**src/rtl/mc_pkg.sv**
```systemverilog
// Shared constants for the multicycle RV32I control unit: FSM states,
// opcodes, ALU operation codes and datapath mux selects.
package mc_pkg;

    typedef enum logic [3:0] {
        S_IF     = 4'd0,
        S_ID     = 4'd1,
        S_EX_R   = 4'd2,
        S_EX_I   = 4'd3,
        S_EX_S   = 4'd4,
        S_EX_J   = 4'd5,
        S_MEM_RD = 4'd6,
        S_MEM_WR = 4'd7,
        S_WB_ALU = 4'd8,
        S_WB_MEM = 4'd9,
        S_HALT   = 4'd10
    } state_t;

    // Major opcodes (IR[6:0])
    localparam logic [6:0] OP_R      = 7'b0110011;
    localparam logic [6:0] OP_IMM    = 7'b0010011;
    localparam logic [6:0] OP_LOAD   = 7'b0000011;
    localparam logic [6:0] OP_STORE  = 7'b0100011;
    localparam logic [6:0] OP_JAL    = 7'b1101111;
    localparam logic [6:0] OP_SYSTEM = 7'b1110011;

    // funct7 value that turns ADD into SUB for R-type
    localparam logic [6:0] F7_ALT    = 7'b0100000;

    // ALU operation codes, shared with the alu
    localparam logic [3:0] ALU_ADD  = 4'b0000;
    localparam logic [3:0] ALU_SUB  = 4'b0001;
    localparam logic [3:0] ALU_AND  = 4'b0010;
    localparam logic [3:0] ALU_OR   = 4'b0011;
    localparam logic [3:0] ALU_XOR  = 4'b0100;
    localparam logic [3:0] ALU_SLL  = 4'b0101;
    localparam logic [3:0] ALU_SRL  = 4'b0110;
    localparam logic [3:0] ALU_SRA  = 4'b0111;
    localparam logic [3:0] ALU_SLT  = 4'b1000;
    localparam logic [3:0] ALU_SLTU = 4'b1001;

    // ALU A operand select
    localparam logic [1:0] SRC_A_PC   = 2'b00;
    localparam logic [1:0] SRC_A_REG  = 2'b10;

    // ALU B operand select
    localparam logic [1:0] SRC_B_REG  = 2'b00;
    localparam logic [1:0] SRC_B_IMM  = 2'b01;
    localparam logic [1:0] SRC_B_FOUR = 2'b10;
    localparam logic [1:0] SRC_B_ZERO = 2'b11;

    // Immediate format select
    localparam logic [1:0] IMM_I = 2'b00;
    localparam logic [1:0] IMM_S = 2'b01;
    localparam logic [1:0] IMM_J = 2'b10;

endpackage

```
**src/rtl/mc_alu_decoder.sv**
```systemverilog
// ALU operation decode for R-type and OP-IMM instructions.
// Anything that is not an ALU-class instruction decodes to ADD.
module mc_alu_decoder
    import mc_pkg::*;
(
    input  logic [6:0] opcode,
    input  logic [2:0] funct3,
    input  logic [6:0] funct7,
    output logic [3:0] alu_control
);

    // Map funct3 (plus funct7 where it matters) onto an ALU code
    always_comb begin
        alu_control = ALU_ADD;
        if (opcode == OP_R || opcode == OP_IMM) begin
            case (funct3)
                // funct7 of OP-IMM is immediate bits, so SUB only exists for R-type
                3'b000: alu_control = (opcode == OP_R && funct7 == F7_ALT) ? ALU_SUB : ALU_ADD;
                3'b001: alu_control = ALU_SLL;
                3'b010: alu_control = ALU_SLT;
                3'b011: alu_control = ALU_SLTU;
                3'b100: alu_control = ALU_XOR;
                3'b101: alu_control = funct7[5] ? ALU_SRA : ALU_SRL;
                3'b110: alu_control = ALU_OR;
                3'b111: alu_control = ALU_AND;
                default: alu_control = ALU_ADD;
            endcase
        end
    end

endmodule

```
**src/rtl/mc_control_unit.sv**
```systemverilog
// Multicycle FSM controller for the RV32I subset core (R, OP-IMM, LW, SW, JAL).
// All strobes and selects are decoded combinationally from the current
// state and the instruction fields held in IR.
module mc_control_unit
    import mc_pkg::*;
(
    input  logic       clk,
    input  logic       resetn,
    input  logic [6:0] opcode,
    input  logic [2:0] funct3,
    input  logic [6:0] funct7,
    output logic [3:0] state,
    output logic       mem_read,
    output logic       mem_write,
    output logic       reg_write,
    output logic       ir_write,
    output logic       pc_write,
    output logic       mem_to_reg,
    output logic [1:0] alu_src_a,
    output logic [1:0] alu_src_b,
    output logic [1:0] imm_src,
    output logic [3:0] alu_control
);

    state_t     cur_state;
    state_t     next_state;
    logic [3:0] dec_alu;

    mc_alu_decoder u_alu_decoder (
        .opcode      (opcode),
        .funct3      (funct3),
        .funct7      (funct7),
        .alu_control (dec_alu)
    );

    assign state = cur_state;

    // State register; reset forces IF immediately
    always_ff @(posedge clk or negedge resetn) begin
        if (!resetn) begin
            cur_state <= S_IF;
        end else begin
            cur_state <= next_state;
        end
    end

    // Next-state and datapath control decode
    always_comb begin
        next_state  = cur_state;
        mem_read    = 1'b0;
        mem_write   = 1'b0;
        reg_write   = 1'b0;
        ir_write    = 1'b0;
        pc_write    = 1'b0;
        mem_to_reg  = 1'b0;
        alu_src_a   = SRC_A_PC;
        alu_src_b   = SRC_B_REG;
        imm_src     = IMM_I;
        alu_control = ALU_ADD;

        case (cur_state)
            S_IF: begin
                ir_write   = 1'b1;
                next_state = S_ID;
            end
            S_ID: begin
                case (opcode)
                    OP_R:              next_state = S_EX_R;
                    OP_IMM, OP_LOAD:   next_state = S_EX_I;
                    OP_STORE:          next_state = S_EX_S;
                    OP_JAL:            next_state = S_EX_J;
                    default:           next_state = S_HALT;
                endcase
                // JAL keeps the old PC so EX_J can form the link value and
                // WB_ALU can form the jump target from the same PC.
                if (opcode == OP_R || opcode == OP_IMM ||
                    opcode == OP_LOAD || opcode == OP_STORE) begin
                    pc_write  = 1'b1;
                    alu_src_a = SRC_A_PC;
                    alu_src_b = SRC_B_FOUR;
                end
            end
            S_EX_R: begin
                alu_src_a   = SRC_A_REG;
                alu_src_b   = SRC_B_REG;
                alu_control = dec_alu;
                next_state  = S_WB_ALU;
            end
            S_EX_I: begin
                alu_src_a = SRC_A_REG;
                alu_src_b = SRC_B_IMM;
                imm_src   = IMM_I;
                if (opcode == OP_LOAD) begin
                    next_state = S_MEM_RD;
                end else begin
                    alu_control = dec_alu;
                    next_state  = S_WB_ALU;
                end
            end
            S_EX_S: begin
                alu_src_a  = SRC_A_REG;
                alu_src_b  = SRC_B_IMM;
                imm_src    = IMM_S;
                next_state = S_MEM_WR;
            end
            S_EX_J: begin
                alu_src_a  = SRC_A_PC;
                alu_src_b  = SRC_B_FOUR;
                next_state = S_WB_ALU;
            end
            S_MEM_RD: begin
                mem_read   = 1'b1;
                next_state = S_WB_MEM;
            end
            S_MEM_WR: begin
                mem_write  = 1'b1;
                next_state = S_IF;
            end
            S_WB_ALU: begin
                reg_write  = 1'b1;
                mem_to_reg = 1'b0;
                if (opcode == OP_JAL) begin
                    pc_write  = 1'b1;
                    alu_src_a = SRC_A_PC;
                    alu_src_b = SRC_B_IMM;
                    imm_src   = IMM_J;
                end
                next_state = S_IF;
            end
            S_WB_MEM: begin
                reg_write  = 1'b1;
                mem_to_reg = 1'b1;
                next_state = S_IF;
            end
            S_HALT: begin
                next_state = S_HALT;
            end
            default: begin
                next_state = S_IF;
            end
        endcase
    end

endmodule

```
**config.mk**
```make
export PLATFORM = asap7
export DESIGN_NAME = mc_control_unit
export DESIGN_NICKNAME = d
export VERILOG_FILES = /design/src/rtl/mc_pkg.sv /design/src/rtl/mc_alu_decoder.sv /design/src/rtl/mc_control_unit.sv
export SDC_FILE = /design/constraint.sdc
export NUM_CORES = 1
export LEC_CHECK = 0
export CAP_MARGIN = 20
export CORE_MARGIN = 3
export CORE_UTILIZATION = 45
export CORNER = BC
export DETAILED_ROUTE_END_ITERATION = 10
export DONT_BUFFER_PORTS = 1
export GPL_TIMING_DRIVEN = 0
export PLACE_DENSITY = 0.64
export SYNTH_ARGS = -nofsm -noshare
export SYNTH_HDL_FRONTEND = slang
export SYNTH_HIERARCHICAL = 1
export SYNTH_MINIMUM_KEEP_SIZE = 0
export SYNTH_SLANG_ARGS = --single-unit
```
**constraint.sdc**
```tcl
# times in ps, capacitances in fF
create_clock -name clk -period 130 [get_ports clk]
set_input_delay 6.5 -clock clk [delete_from_list [all_inputs] [get_ports clk]]
set_output_delay 6.5 -clock clk [all_outputs]
set_load 5 [all_outputs]
```
## Word level (Yosys, flattened, before mapping)

Index checks and enable logic that the tools add are counted.

| operators by class | value |
|---|---|
| equality and inequality tests | 23 |
| mux-type cells | 23 |
| reductions and logical operators | 11 |

Operator list:

| operator | number |
|---|---|
| $pmux 4 s8 | 1 |
| $pmux 4 s7 | 1 |
| $eq 7x6->1 const B | 3 |
| $eq 4x3->1 const B | 4 |
| $pmux 4 s4 | 1 |
| $eq 3x3->1 const B | 4 |
| $eq 4x4->1 const B | 3 |
| $mux 4 | 3 |
| $mux 1 | 10 |
| $eq 4x2->1 const B | 2 |
| $pmux 2 s4 | 1 |
| $pmux 4 s2 | 1 |
| $reduce_or 2->1 | 4 |
| $eq 7x2->1 const B | 1 |
| $eq 7x5->1 const B | 1 |
| $eq 7x7->1 const B | 1 |
| $eq 3x2->1 const B | 2 |
| $mux 2 | 3 |
| $eq 4x1->1 const B | 1 |
| $logic_not 4->1 | 1 |
| $pmux 2 s2 | 1 |
| $eq 3x1->1 const B | 1 |
| $logic_not 3->1 | 1 |
| $logic_or 1x1->1 | 3 |
| other kinds (3) | 3 |

| storage, ports and cells | value |
|---|---|
| register bits | 4 |
| bits of input ports | 19 |

## Longest topological paths before layout

Gate-level depths: netlist (run 1).

| logic depth | value |
|---|---|
| depth after elaboration | 7 |
| mapped depth | 5 |
| gate-level depth less buffers | 5 |

## By module

The synthesis (run 1) kept the hierarchy.

Modules (own cells, without submodules):

| module | times used | cells an instance | area each (um^2) | sequential area each (um^2) |
|---|---|---|---|---|
| mc_control_unit | 1 | 65 | 7.203 | 1.516 |
| mc_alu_decoder | 1 | 18 | 1.545 | 0.000 |

## Least setup slack after synthesis (run 1)

OpenSTA, ideal clock, no wires.

| path | value |
|---|---|
| kind | flip-flop to output port |
| start | reg cur_state[3], in the netlist state[3] |
| end | out pc_write |
| data arrival time | 162.0 ps |
| data required time | 123.5 ps |
| path slack | -38.5 ps |
| stages on the path, launching flop included | 5 |
| path buffers | 0 |
| cell sequence | DFFASRHQNx1 -> INVx1 -> AND3x2 -> AND3x2 -> AO21x1 |

| between the ends | value |
|---|---|
| cells in the longest elaborated chain, start to end | 2 |
| elaborated cells between the ends (all ways) | 3 |

RTL lines:

| element | RTL line | text |
|---|---|---|
| start, declared | mc_control_unit.sv:25 | `state_t cur_state;` |
| start signal, assigned | mc_control_unit.sv:43 | `cur_state <= next_state;` |
| $eq 4x4->1 / $eq 4x1->1 (equally long branches) | mc_control_unit.sv:61 | `case (cur_state)` |
| $pmux 1 s2 (*) | mc_control_unit.sv:61 |  |
| end, declared | mc_control_unit.sv:17 | `output logic pc_write,` |

Every way passes the cells marked *; elsewhere a longest branch is shown, timed or not.

## Worst setup path after layout (run 1)

| path | value |
|---|---|
| start | reg cur_state[3], in the netlist state[3] |
| end | out alu_src_b[0] |

| between the ends | value |
|---|---|
| cells in the longest elaborated chain, start to end | 3 |
| elaborated cells between the ends (all ways) | 7 |

RTL lines:

| element | RTL line | text |
|---|---|---|
| $eq 4x2->1 / $eq 4x3->1 (equally long branches) | mc_control_unit.sv:61 |  |
| $reduce_or 2->1 (no line) | n/a |  |
| $pmux 2 s4 (*) | mc_control_unit.sv:61 |  |
| end, declared | mc_control_unit.sv:20 | `output logic [1:0] alu_src_b,` |

Marks and branches as above.

==> metrics.md, run 1 <==
| Metric | Value |
|---|---|
| Dominant synthesized flop cell | DFFASRHQNx1_ASAP7_75t_R |
| Residual overflow from global routing | 0 |
| Fraction of final layout cells with drive strength greater than 1 | a little over half |
| Vias after detailed routing | 859 |
| Global-route wire length before repair | between 400 and 500 um |
| Violated checks | negative setup slack |
| Portion of the clock cycle consumed by the worst path in the final layout | 140% |
| Count of boundary I/O pins | 39 |
| Critical path depth in cells | 4 |
| Antenna fix cells | 0 |
| Final critical-path required period | 182 ps |
| Crit path largest cell delay | between 40 and 50 ps |
| Standard-cell row count | 15 |
| Layout Utilization | 68.6% |
| Avg Vias per Cell | 6.56 |
| Full die area | 108 um2 |
| Ordered cell list for the critical path | INVx2 > AND3x4 > AND3x4 > OR3x2 |
| Total leakage power | 8.40 nW |
| Yosys warning count | 33 |
| Post-synth top area share | 17.3% |
| Antenna-violating nets left | 0 |
| Max-capacitance violation count | 0 |
| Critical Path Most Common Cell | AND3x4_ASAP7_75t_R |
| Routability congestion estimate | a little over 0.5 |
| R2r startpoint | state[0] |
| Max stage delay cell, worst path | DFFASRHQNx1_ASAP7_75t_R |
| Clock Root Buffer | BUFx2_ASAP7_75t_R |
| Cell Area, Placed | around 10 um2 |
| Register area | between 1.5 and 2 um2 |
| Clock tree sinks | 4 |
| Synth cell types | 30 |
| Number of clock buffers inserted by TritonCTS | 3 |
| Tightest Pin Transition | approximately 37 ps |
| Area growth from synthesis to final layout | 38.8% |
| TritonCTS clock tree | done |
| CP Max Fanout | 3 |
| Total number of nets in the final design | 122 |
| Busiest metal layer after global routing | M2 |
| Cell-internal power | between 0.0002 and 0.0003 W |
| Clock network fraction of design power | 9.3% |
| Max Clk Rate | 5.50 GHz |
| Total net switching power | ~0.00026 W |
| Setup skew after layout | 1.48 ps |
| Pin count of the biggest net entering global routing | 11 |
| CP Data Required Time | approximately 120 ps |
| Maximum level of the CTS H-tree | 1 |
| Final Hold Vio Count | 0 |
| Post-DR wirelength/cell | 2.31 um |
| Fraction of M2 tracks used by global routing | under 10% |
| Area of the core | roughly 18 um2 |
| Setup-violating endpoint count in the final report | 18 |
| Setup slack of the critical path after layout | -51.7 ps |
| Fraction of registers with async set/reset | 100% |
| Multi-input logic area | between 6 and 7 um2 |
| Clock insertion delay at the later pin of the skew report | approximately 26 ps |
| Setup repair after global routing missed its margin | yes |
| M3 demand-to-capacity share in global routing | under 10% |
| Count of buffering cells on the critical path with inverters included | 1 |
| FILL cells | 104 |
| Register bit count reported by yosys | 4 |
| Arrival time worst endpoint | roughly 180 ps |
| Vias in the first global route | approximately 840 |
| VDD IR max | 15.8 mV |
| Worst setup EP type | output port |
| Violation count after the first detailed-routing iteration | 28 |
| R2r setup slk | -36 ps |
| Setup total negative slack | -535 ps |
| Synthesized area per cell | 0.105 um2 |
| Final routed DRC violation total | 0 |
| Start point of the critical path | state[3] |
| Number of cell instances on the worst register-to-register path | 6 |
| Ratio of total power to cell area | ~44,000 mW/mm2 |
| Post-synthesis cell count | 83 |
| Clock slew at the register clock pins of the worst setup and hold paths | around 8 ps |
| Sequential share of power | about 15% |
| Cell taking the most area after synthesis | DFFASRHQNx1_ASAP7_75t_R |
| First-pass detailed-route iteration total | 3 |
| Critical Path Source Type | flop |
| Timing endpoint of the critical path | alu_src_b[0] |
| Area contributors post-synth | DFFASRHQNx1_ASAP7_75t_R (17%), AND2x2_ASAP7_75t_R (8.0%), OA211x2_ASAP7_75t_R (5.3%) |
| Buffers on Ports | 0 |
| Max-slew violations | 0 |
| Switching share of power | about 49% |
| Chip Height | about 10 um |
| Global-route M4 utilization | under 10% |
| Reg2Reg Capture Point | state[1] |
| GR Util All Layers | approximately 3.3% |
| Rel. slew slack | between 80 and 90% |
| Cell type group with the largest total delay on the critical path | simple AND/OR/NAND/NOR gates |
| Worst min-delay path category | in2reg |
| Flip-flop count of the largest register after layout | 4 |
| Drt total wl | 302 um |
| Worst Path Class, Setup | reg2out |
| Final instance area | 12.1 um2 |
| Synthesized area | 8.75 um2 |
| Clock Tree Buf Depth | 2 |
| Initial standard-cell utilization of the core | 49.4% |
| Die Width | around 10 um |
| Result of the run | complete, but fails checks |
| Sequential fraction of the synthesis area | about 17% |
| Post-detail-place hpwl | approximately 250 um |
| Logic gate share of total power | around 76% |
[worst register-to-register path: cells and delay by family, from the launching register on]
family,cells,stage delay [ps]
buffers and inverters,2,36
and+or+nand+nor,2,38
AOI/OAI and AO/OA,2,33
DFF,1,44
[worst min path at each step]
stage               end  cells past startpoint  slack, ps      start
2_1_floorplan  state[0]                      0        -10     resetn
3_3_place_gp   state[2]                      0        -10     resetn
3_5_place_dp   state[2]                      0        -10     resetn
4_1_cts        state[0]                      3          2  opcode[5]
5_1_grt        state[2]                      3          3  opcode[4]
6_report       state[0]                      3          2  opcode[5]
[power by group through the flow]
| stage | combinational (W) | clock [W] | sequential, W |
|---|---|---|---|
| after floorplan | 0.000294 | 0 | 0.0000786 |
| after global placement | 0.000320 | 0 | 0.0000804 |
| after detailed placement | 0.000321 | 0 | 0.0000803 |
| after CTS | 0.000405 | 0.0000492 | 0.0000778 |
| after global routing | 0.000419 | 0.0000505 | 0.0000783 |
| final | 0.000406 | 0.0000498 | 0.0000777 |
[cell families (layout without fill, tap and decap cells)]
logic type             count (synthesis)  after routing  synth area share, %
AO/OA/AOI/OAI                         19             19                 25.3
buffers and inverters                 19             34                 13.2
flip-flops                             4              4                 17.3
other                                  2              5                 1.00
AND/OR/NAND/NOR                       39             39                 43.2
[placed cells by master, fill, tap and decap left out]
cell type	count
DFFASRHQNx1_ASAP7_75t_R	4
OR2x4_ASAP7_75t_R	1
AND2x2_ASAP7_75t_R	3
OA21x2_ASAP7_75t_R	3
AOI21x1_ASAP7_75t_R	3
OAI21x1_ASAP7_75t_R	1
OR5x1_ASAP7_75t_R	2
BUFx2_ASAP7_75t_R	9
BUFx6f_ASAP7_75t_R	6
AND4x2_ASAP7_75t_R	5
AND5x1_ASAP7_75t_R	1
BUFx3_ASAP7_75t_R	5
AND2x4_ASAP7_75t_R	5
AO21x1_ASAP7_75t_R	3
AO32x1_ASAP7_75t_R	2
AND4x1_ASAP7_75t_R	2
AO31x2_ASAP7_75t_R	1
NAND2x1_ASAP7_75t_R	2
AO21x2_ASAP7_75t_R	1
TIELOx1_ASAP7_75t_R	1
INVx6_ASAP7_75t_R	2
OR4x1_ASAP7_75t_R	3
AO221x2_ASAP7_75t_R	1
AND3x4_ASAP7_75t_R	4
TIEHIx1_ASAP7_75t_R	4
AND3x1_ASAP7_75t_R	2
OR3x2_ASAP7_75t_R	2
INVx1_ASAP7_75t_R	9
INVx2_ASAP7_75t_R	3
OA211x2_ASAP7_75t_R	4
NOR2x1_ASAP7_75t_R	4
OR3x1_ASAP7_75t_R	3
[area by class of cell]
| type | count | area share, % |
|---|---|---|
| clock buffer | 3 | 1.80 |
| timing repair buffer | 12 | 9.48 |
| sequential | 4 | 12.5 |
| tie | 5 | 1.80 |
| tap | 30 | 7.20 |
| inverter | 14 | 6.60 |
| multi-input combinational | 58 | 55.7 |
| buffer | 5 | 4.92 |
[metal layers]
| layer | up-vias | wire length, um |
|---|---|---|
| M1 | 329 | - |
| M2 | 428 | 81 |
| M3 | 74 | 114 |
| M4 | 28 | 53 |
| M5 | 0 | 52 |
| M6 | 0 | 0 |
| M7 | - | 0 |
[Yosys cell counts, drive strengths merged, types with 3 or more instances]
| cell type | instances |
|---|---|
| OR3 | 5 |
| AO21 | 4 |
| OA211 | 4 |
| AND2 | 8 |
| AND3 | 6 |
| AND4 | 7 |
| OA21 | 3 |
| BUF | 5 |
| OR4 | 3 |
| NOR2 | 4 |
| AOI21 | 3 |
| INV | 14 |
| DFFASRHQN | 4 |
[stage by stage]
stage | worst slack (ps) | instances | hold slack, ps | power, W
finish | -51.7 | 131 | 1.70 | 0.000533
global route | -55.6 | 131 | 2.82 | 0.000548
CTS | -51.0 | 130 | 2.00 | 0.000532
detailed placement | -33.6 | 116 | -10.2 | 0.000402
global placement | -33.7 | 116 | -10.2 | 0.000401
floorplan | -25.3 | 86 | -10.4 | 0.000372
[what timing repair did]
action,4_1_cts,5_1_grt
hold buffers,5,0
setup buffers,6,1
hold endpoints to repair,5,0
pin swaps,10,1
gates cloned,0,0
resized for setup,17,0
endpoints found under the setup margin,19,19
(Power assumes the default switching activity.)
==> inputs of run 2 (changes only) <==
ABC_AREA = 1   (was unset)
CORE_MARGIN = unset   (was 3)
==> metrics.md, run 2 <==
| Metric | Value |
|---|---|
| Result of the run | complete, but fails checks (unchanged) |
| Violated checks | negative setup slack (unchanged) |
| Antenna-violating nets left | 0 (unchanged) |
| Setup slack of the critical path after layout | -39.1 ps (was -51.7 ps) |
| Vias in the first global route | 952 (was 836) |
| Max stage delay cell, worst path | DFFASRHQNx1_ASAP7_75t_R (unchanged) |
| Total number of nets in the final design | 162 (was 122) |
| Max-capacitance violation count | 0 (unchanged) |
| First-pass detailed-route iteration total | 2 (was 3) |
| Ordered cell list for the critical path | NOR2x1 > NAND2x2 > AOI21x1 > INVx2 > AOI21x1 (was INVx2 > AND3x4 > AND3x4 > OR3x2) |
| Sequential fraction of the synthesis area | 13.2% (was 17.3%) |
| Post-DR wirelength/cell | 1.28 um (was 2.31 um) |
| Clock tree sinks | 4 (unchanged) |
| Synth cell types | 23 (was 30) |
| Top cells by count, synth | NAND2x1_ASAP7_75t_R (24), NOR2x1_ASAP7_75t_R (15), INVx1_ASAP7_75t_R (12) (was INVx1_ASAP7_75t_R (10), AND2x2_ASAP7_75t_R (8)) |
| Placement Setup Slack | -28.7 ps (was -33.6 ps) |
| GR Util All Layers | 5.90% (was 3.26%) |
| Tightest Pin Transition | 44.8 ps (was 37.4 ps) |
| Overall power consumption | 0.000663 W (was 0.000533 W) |
| Placed cell count | 150 (was 116) |
| Number of clock buffers inserted by TritonCTS | 3 (unchanged) |
| Worst setup EP type | output port (unchanged) |
| Standard-cell row count | 18 (was 15) |
| Post-detail-place hpwl | 187 um (was 246 um) |
| Register bit count reported by yosys | 4 (unchanged) |
| Layout Cells excl Fill | 177 (was 131) |
| FILL cells | 138 (was 104) |
| Clock insertion delay at the later pin of the skew report | 25 ps (was 26 ps) |
| Area growth from synthesis to final layout | 39.0% (was 38.8%) |
| Setup-violating endpoint count in the final report | 19 (was 18) |
| Final critical-path required period | 169 ps (was 182 ps) |
| R2r startpoint | state[1] (was state[0]) |
| Synthesized area per cell | 0.104 um2 (was 0.105 um2) |
| Most used cells in the layout excluding fill and tap cells | NAND2x1_ASAP7_75t_R (18), BUFx3_ASAP7_75t_R (15), NOR2x1_ASAP7_75t_R (14) (was INVx1_ASAP7_75t_R (9), BUFx2_ASAP7_75t_R (9), BUFx6f_ASAP7_75t_R (6)) |
| Yosys warning count | 33 (unchanged) |
| Cell type group with the largest total delay on the critical path | flip-flops (was simple AND/OR/NAND/NOR gates) |
| Fraction of registers with async set/reset | 100% (unchanged) |
| Residual overflow from global routing | 0 (unchanged) |
| Max Clk Rate | 5.91 GHz (was 5.50 GHz) |
| Crit path largest cell delay | 56 ps (was 46 ps) |
| Leading cell type in the layout, fill and taps excluded | NAND2x1_ASAP7_75t_R |
| Worst Path Class, Setup | reg2out (unchanged) |
| Rel. slew slack | 86.0% (was 88.3%) |
| Worst hold start | opcode[5] (unchanged) |
| Buffers on Ports | 0 (unchanged) |
| Arrival time worst endpoint | 163 ps (was 175 ps) |
| Count of boundary I/O pins | 39 (unchanged) |
| Post-synthesis cell count | 111 (was 83) |
| Die Width | 7.05 um (was 10.4 um) |
| Avg Vias per Cell | 5.25 (was 6.56) |
| Final routed DRC violation total | 0 (unchanged) |
| TritonCTS clock tree | done (unchanged) |
| Total leakage power | 10.7 nW (was 8.40 nW) |
| Start point of the critical path | state[1] (was state[3]) |
| Layout Utilization | 65.4% (was 68.6%) |
| Chip Height | 7.05 um (was 10.4 um) |
| Portion of the clock cycle consumed by the worst path in the final layout | 130% (was 140%) |
| Final Hold Vio Count | 0 (unchanged) |
| Fraction of final layout cells with drive strength greater than 1 | 48.2% (was 54.5%) |
| Post-synth top area share | 18.3% (was 17.3%) |
| Initial standard-cell utilization of the core | 47.1% (was 49.4%) |
| Setup skew after layout | 1.09 ps (was 1.48 ps) |
| Clock Tree Buf Depth | 2 (unchanged) |
| Area contributors post-synth | NAND2x1_ASAP7_75t_R (18%), DFFASRHQNx1_ASAP7_75t_R (13%), NOR2x1_ASAP7_75t_R (11%) (was DFFASRHQNx1_ASAP7_75t_R (17%), AND2x2_ASAP7_75t_R (8.0%), OA211x2_ASAP7_75t_R (5.3%)) |
| CP Max Fanout | 5 (was 3) |
| Smallest hold slack | 6.61 ps (was 1.70 ps) |
| Vias after detailed routing | 929 (was 859) |
| Maximum level of the CTS H-tree | 1 (unchanged) |
| Antenna fix cells | 0 (unchanged) |
| Critical Path Most Common Cell | AOI21x1_ASAP7_75t_R (was AND3x4_ASAP7_75t_R) |
| Clock Root Buffer | BUFx2_ASAP7_75t_R (unchanged) |
| Drt total wl | 226 um (was 302 um) |
| Setup repair after global routing missed its margin | yes (unchanged) |
| Ratio of total power to cell area | 41,500 mW/mm2 (was 43,900 mW/mm2) |
| CP Data Required Time | 124 ps (about the same) |
| Worst min-delay path category | in2reg (unchanged) |
| Violation count after the first detailed-routing iteration | 5 (was 28) |
| Cell taking the most area after synthesis | NAND2x1_ASAP7_75t_R (was DFFASRHQNx1_ASAP7_75t_R) |
| Max-slew violations | 0 (unchanged) |
| Pin count of the biggest net entering global routing | 6 (was 11) |
| Critical Path Source Type | flop (unchanged) |
| VDD IR max | 16.7 mV (was 15.8 mV) |
| Count of buffering cells on the critical path with inverters included | 1 (unchanged) |
| Global-route wire length before repair | 385 um (was 440 um) |
| Dominant synthesized flop cell | DFFASRHQNx1_ASAP7_75t_R (unchanged) |
| Leading cell type by number of instances after synthesis | NAND2x1_ASAP7_75t_R (was INVx1_ASAP7_75t_R) |
| Synthesized area | 11.5 um2 (was 8.75 um2) |
| Full die area | 49.7 um2 (was 108 um2) |
| Flip-flop count of the largest register after layout | 4 (unchanged) |
| Routability congestion estimate | 0.482 (was 0.513) |
| Area of the core | 24.4 um2 (was 17.7 um2) |
| Clock slew at the register clock pins of the worst setup and hold paths | 8 ps (about the same) |
[run 2: cell count changes after synthesis, sizes merged, moves of 5 or more]
cell   delta
AOI21     +6
INV       +8
NOR2     +15
AND4      -7
OR3       -5
NAND2    +27
[run 2: final timing paths]
path | to | depth (start not counted) | slack [ps]
max | alu_control[1] | 5 | -39
max in group asynchronous | state[3] | 4 | 109
max reg2reg | state[3] | 7 | -30
min in group asynchronous | state[0] | 4 | 9
min | state[1] | 5 | 7
min reg2reg | state[0] | 4 | 70
[run 2: repair_timing]
| action | in CTS | in global routing |
|---|---|---|
| hold buffers | 4 | 0 |
| endpoints found under the setup margin | 19 | 19 |
| resized for setup | 10 | 1 |
| setup buffers | 14 | 6 |
| pin swaps | 17 | 12 |
| cloned | 0 | 0 |
| hold endpoints to repair | 4 | 0 |
[run 2: through the flow]
stage / setup TNS (ps) / cell area, um2
floorplan: -230 / 11.8
global placement: -328 / 12.9
detailed placement: -335 / 12.9
CTS: -535 / 15.4
global route: -656 / 16.0
finish: -564 / 16.0
[run 2: layout make-up]
class | instances | area [um2] | share of cell area (%)
flip-flops and latches | 4 | 1.52 | 9.50
repair buffers | 24 | 2.33 | 14.6
inverters | 22 | 1.20 | 7.49
tie cells | 5 | 0.219 | 1.37
plain buffers | 2 | 0.219 | 1.37
well taps | 36 | 1.05 | 6.58
multi-input cells | 81 | 9.21 | 57.7
clock buffers | 3 | 0.219 | 1.37
[run 2: tightest hold or removal path, stage by stage]
cell and delay [ps]:
NAND2x1_ASAP7_75t_R 6, INVx1_ASAP7_75t_R 9, OAI21x1_ASAP7_75t_R 7, AOI21x1_ASAP7_75t_R 7, NAND2x1_ASAP7_75t_R 6
[run 2: per-layer routing]
| metal | wire (um) | vias to the layer above | share of wire (%) | GRT usage [%] |
|---|---|---|---|---|
| M4 | 21 | 26 | 9.3 | 2.50 |
| M2 | 78 | 460 | 35 | 11.1 |
| M5 | 17 | 0 | 7.5 | 2.56 |
| M6 | 0 | 0 | 0 | 0 |
| M7 | 0 | - | 0 | 0 |
| M3 | 109 | 58 | 48 | 12.6 |
| M1 | - | 385 | - | - |
[run 2: kinds of logic (layout without fill, tap and decap cells)]
family | Yosys count | count (layout) | share of synthesized area (%)
compound gates | 16 | 16 | 15.7
simple gates | 65 | 65 | 58.4
buf+inv | 24 | 51 | 11.9
other cells | 2 | 5 | 0.761
flops | 4 | 4 | 13.2
[run 2: report_power, final]
group          total [W]  internal, W  switching, W
combinational   0.000528     0.000216      0.000312
sequential     0.0000863    0.0000646     0.0000216
clock          0.0000490    0.0000304     0.0000186
total           0.000663     0.000311      0.000352
==> inputs of run 3 (changes only) <==
TNS_END_PERCENT = 30   (was unset)
==> metrics.md, run 3 (synthesis results as in run 2) <==
| Metric | Value |
|---|---|
| Avg Vias per Cell | 5.19 (was 5.25) |
| Sequential share of power | 15.6% (was 13.0%) |
| Standard-cell row count | 18 (unchanged) |
| Setup repair after global routing missed its margin | yes (unchanged) |
| Portion of the clock cycle consumed by the worst path in the final layout | 130% (about the same) |
| Final instance area | 14.2 um2 (was 16.0 um2) |
| FILL cells | 138 (unchanged) |
| Antenna-violating nets left | 0 (unchanged) |
| Setup slack of the critical path after layout | -39.3 ps (was -39.1 ps) |
| Final Hold Vio Count | 0 (unchanged) |
| Vias in the first global route | 865 (was 952) |
| Max-slew violations | 0 (unchanged) |
| Arrival time worst endpoint | 163 ps (about the same) |
| Clock Tree Buf Depth | 2 (unchanged) |
| Setup skew after layout | 0.767 ps (was 1.09 ps) |
| Maximum level of the CTS H-tree | 1 (unchanged) |
| Die Width | 7.05 um (unchanged) |
| Clock tree sinks | 4 (unchanged) |
| CP Data Required Time | 124 ps (about the same) |
| Fraction of final layout cells with drive strength greater than 1 | 40.5% (was 48.2%) |
| Setup-violating endpoint count in the final report | 19 (unchanged) |
| Violated checks | negative setup slack (unchanged) |
| Result of the run | complete, but fails checks (unchanged) |
| Area of the core | 24.4 um2 (unchanged) |
| TritonCTS clock tree | done (unchanged) |
| Drt total wl | 196 um (was 226 um) |
| Final critical-path required period | 169 ps (about the same) |
| Setup total negative slack | -494 ps (was -564 ps) |
| Residual overflow from global routing | 0 (unchanged) |
| Total number of nets in the final design | 147 (was 162) |
| Number of clock buffers inserted by TritonCTS | 3 (unchanged) |
| Overall power consumption | 0.000549 W (was 0.000663 W) |
| Post-detail-place hpwl | 181 um (was 187 um) |
| Ratio of total power to cell area | 38,600 mW/mm2 (was 41,500 mW/mm2) |
| Pin count of the biggest net entering global routing | 6 (unchanged) |
| Worst Path Class, Setup | reg2out (unchanged) |
| Total net switching power | 0.000317 W (was 0.000352 W) |
| Clock slew at the register clock pins of the worst setup and hold paths | 7 ps (was 8 ps) |
| Worst setup EP type | output port (unchanged) |
| Cell-internal power | 0.000232 W (was 0.000311 W) |
| Max Clk Rate | 5.91 GHz (about the same) |
| Area growth from synthesis to final layout | 23.7% (was 39.0%) |
| Antenna fix cells | 0 (unchanged) |
| Routability congestion estimate | 0.483 (was 0.482) |
| VDD IR max | 15.4 mV (was 16.7 mV) |
| Critical Path Source Type | flop (unchanged) |
| Cell Area, Placed | 12.9 um2 (unchanged) |
| Clock insertion delay at the later pin of the skew report | 25 ps (about the same) |
| Tightest Pin Transition | 45.1 ps (was 44.8 ps) |
| Leading cell type in the layout, fill and taps excluded | NAND2x1_ASAP7_75t_R (unchanged) |
| Full die area | 49.7 um2 (unchanged) |
| Violation count after the first detailed-routing iteration | 2 (was 5) |
| Buffers on Ports | 0 (unchanged) |
| Worst min-delay path category | in2reg (unchanged) |
| Post-DR wirelength/cell | 1.21 um (was 1.28 um) |
| Clock network fraction of design power | 8.6% (was 7.4%) |
| Vias after detailed routing | 841 (was 929) |
| Initial standard-cell utilization of the core | 47.1% (unchanged) |
| Register area | 1.52 um2 (unchanged) |
| Total leakage power | 8.71 nW (was 10.7 nW) |
| First-pass detailed-route iteration total | 2 (unchanged) |
| CP Max Fanout | 5 (unchanged) |
| Max-capacitance violation count | 0 (unchanged) |
| Switching share of power | 57.7% (was 53.1%) |
| Flip-flop count of the largest register after layout | 4 (unchanged) |
| Rel. slew slack | 85.9% (was 86.0%) |
| Global-route wire length before repair | 336 um (was 385 um) |
| Multi-input logic area | 8.97 um2 (was 9.21 um2) |
| Most used cells in the layout excluding fill and tap cells | NAND2x1_ASAP7_75t_R (19), NOR2x1_ASAP7_75t_R (14), INVx1_ASAP7_75t_R (11) (was NAND2x1_ASAP7_75t_R (18), BUFx3_ASAP7_75t_R (15), NOR2x1_ASAP7_75t_R (14)) |
| Final routed DRC violation total | 0 (unchanged) |
| GR Util All Layers | 5.04% (was 5.90%) |
| Logic gate share of total power | 75.7% (was 79.6%) |
| Count of boundary I/O pins | 39 (unchanged) |
| Clock Root Buffer | BUFx2_ASAP7_75t_R (unchanged) |
| Chip Height | 7.05 um (unchanged) |
==> run 3: critical path, cell delays in order (launching register included) <==
cell and delay (ps):
DFFASRHQNx1_ASAP7_75t_R 41, BUFx6f_ASAP7_75t_R 18, AND2x4_ASAP7_75t_R 20, NAND2x2_ASAP7_75t_R 10
AOI21x1_ASAP7_75t_R 14, INVx2_ASAP7_75t_R 13, AOI21x1_ASAP7_75t_R 22
==> run 3: path summary, 6_finish.rpt <==
path	start	end	slack [ps]	cells past startpoint
hold reg to reg	state[3]	state[0]	59	3
hold / removal	opcode[5]	state[1]	6	5
min in group asynchronous	resetn	state[0]	11	4
setup reg to reg	state[1]	state[3]	-22	6
max in group asynchronous	resetn	state[3]	108	4
setup / recovery	state[3]	alu_control[1]	-39	6
==> run 3: timing repair <==
action	CTS	global route
gates resized for setup	3	2
gates cloned	0	0
endpoints found under the hold margin	4	0
setup buffers	5	0
hold buffers	4	0
pin swaps	5	3
setup endpoints to repair	19	19
==> run 3: final cells by class <==
class	count	area share [%]
Tie cell	5	1.54
Buffer	2	1.54
Inverter	22	8.31
Tap cell	36	7.38
Sequential cell	4	10.7
Multi-Input combinational cell	81	63.1
Clock buffer	3	1.54
Timing Repair Buffer	9	5.95
==> run 3: per-layer routing <==
metal | global-route usage, % | vias to the layer above | routed length [um] | part of all wire [%]
M1 | - | 356 | - | -
M2 | 11.2 | 414 | 78 | 40
M3 | 9.31 | 51 | 82 | 42
M4 | 2.09 | 20 | 19 | 9.7
M5 | 2.22 | 0 | 16 | 8.2
M6 | 0 | 0 | 0 | 0
M7 | 0 | - | 0 | 0
==> run 3: stage by stage <==
stage / cells / util, % / hold slack [ps] / setup slack (ps)
2_1_floorplan: 114 / - / -10.4 / -19.1
3_3_place_gp: 150 / 52.7 / -10.3 / -25.6
3_5_place_dp: 150 / 52.7 / -10.3 / -26.5
4_1_cts: 162 / 57.9 / 5.81 / -39.0
5_1_grt: 162 / 58.2 / 7.74 / -45.1
6_report: 162 / 58.2 / 5.53 / -39.3
==> run 3: power groups by stage <==
stage	Combinational (W)	Sequential (W)	Clock, W
after floorplan	0.000337	0.000102	0
after CTS	0.000413	0.0000858	0.0000474
final	0.000415	0.0000858	0.0000474
after global placement	0.000355	0.000104	0
after detailed placement	0.000356	0.000105	0
after global routing	0.000433	0.0000869	0.0000514
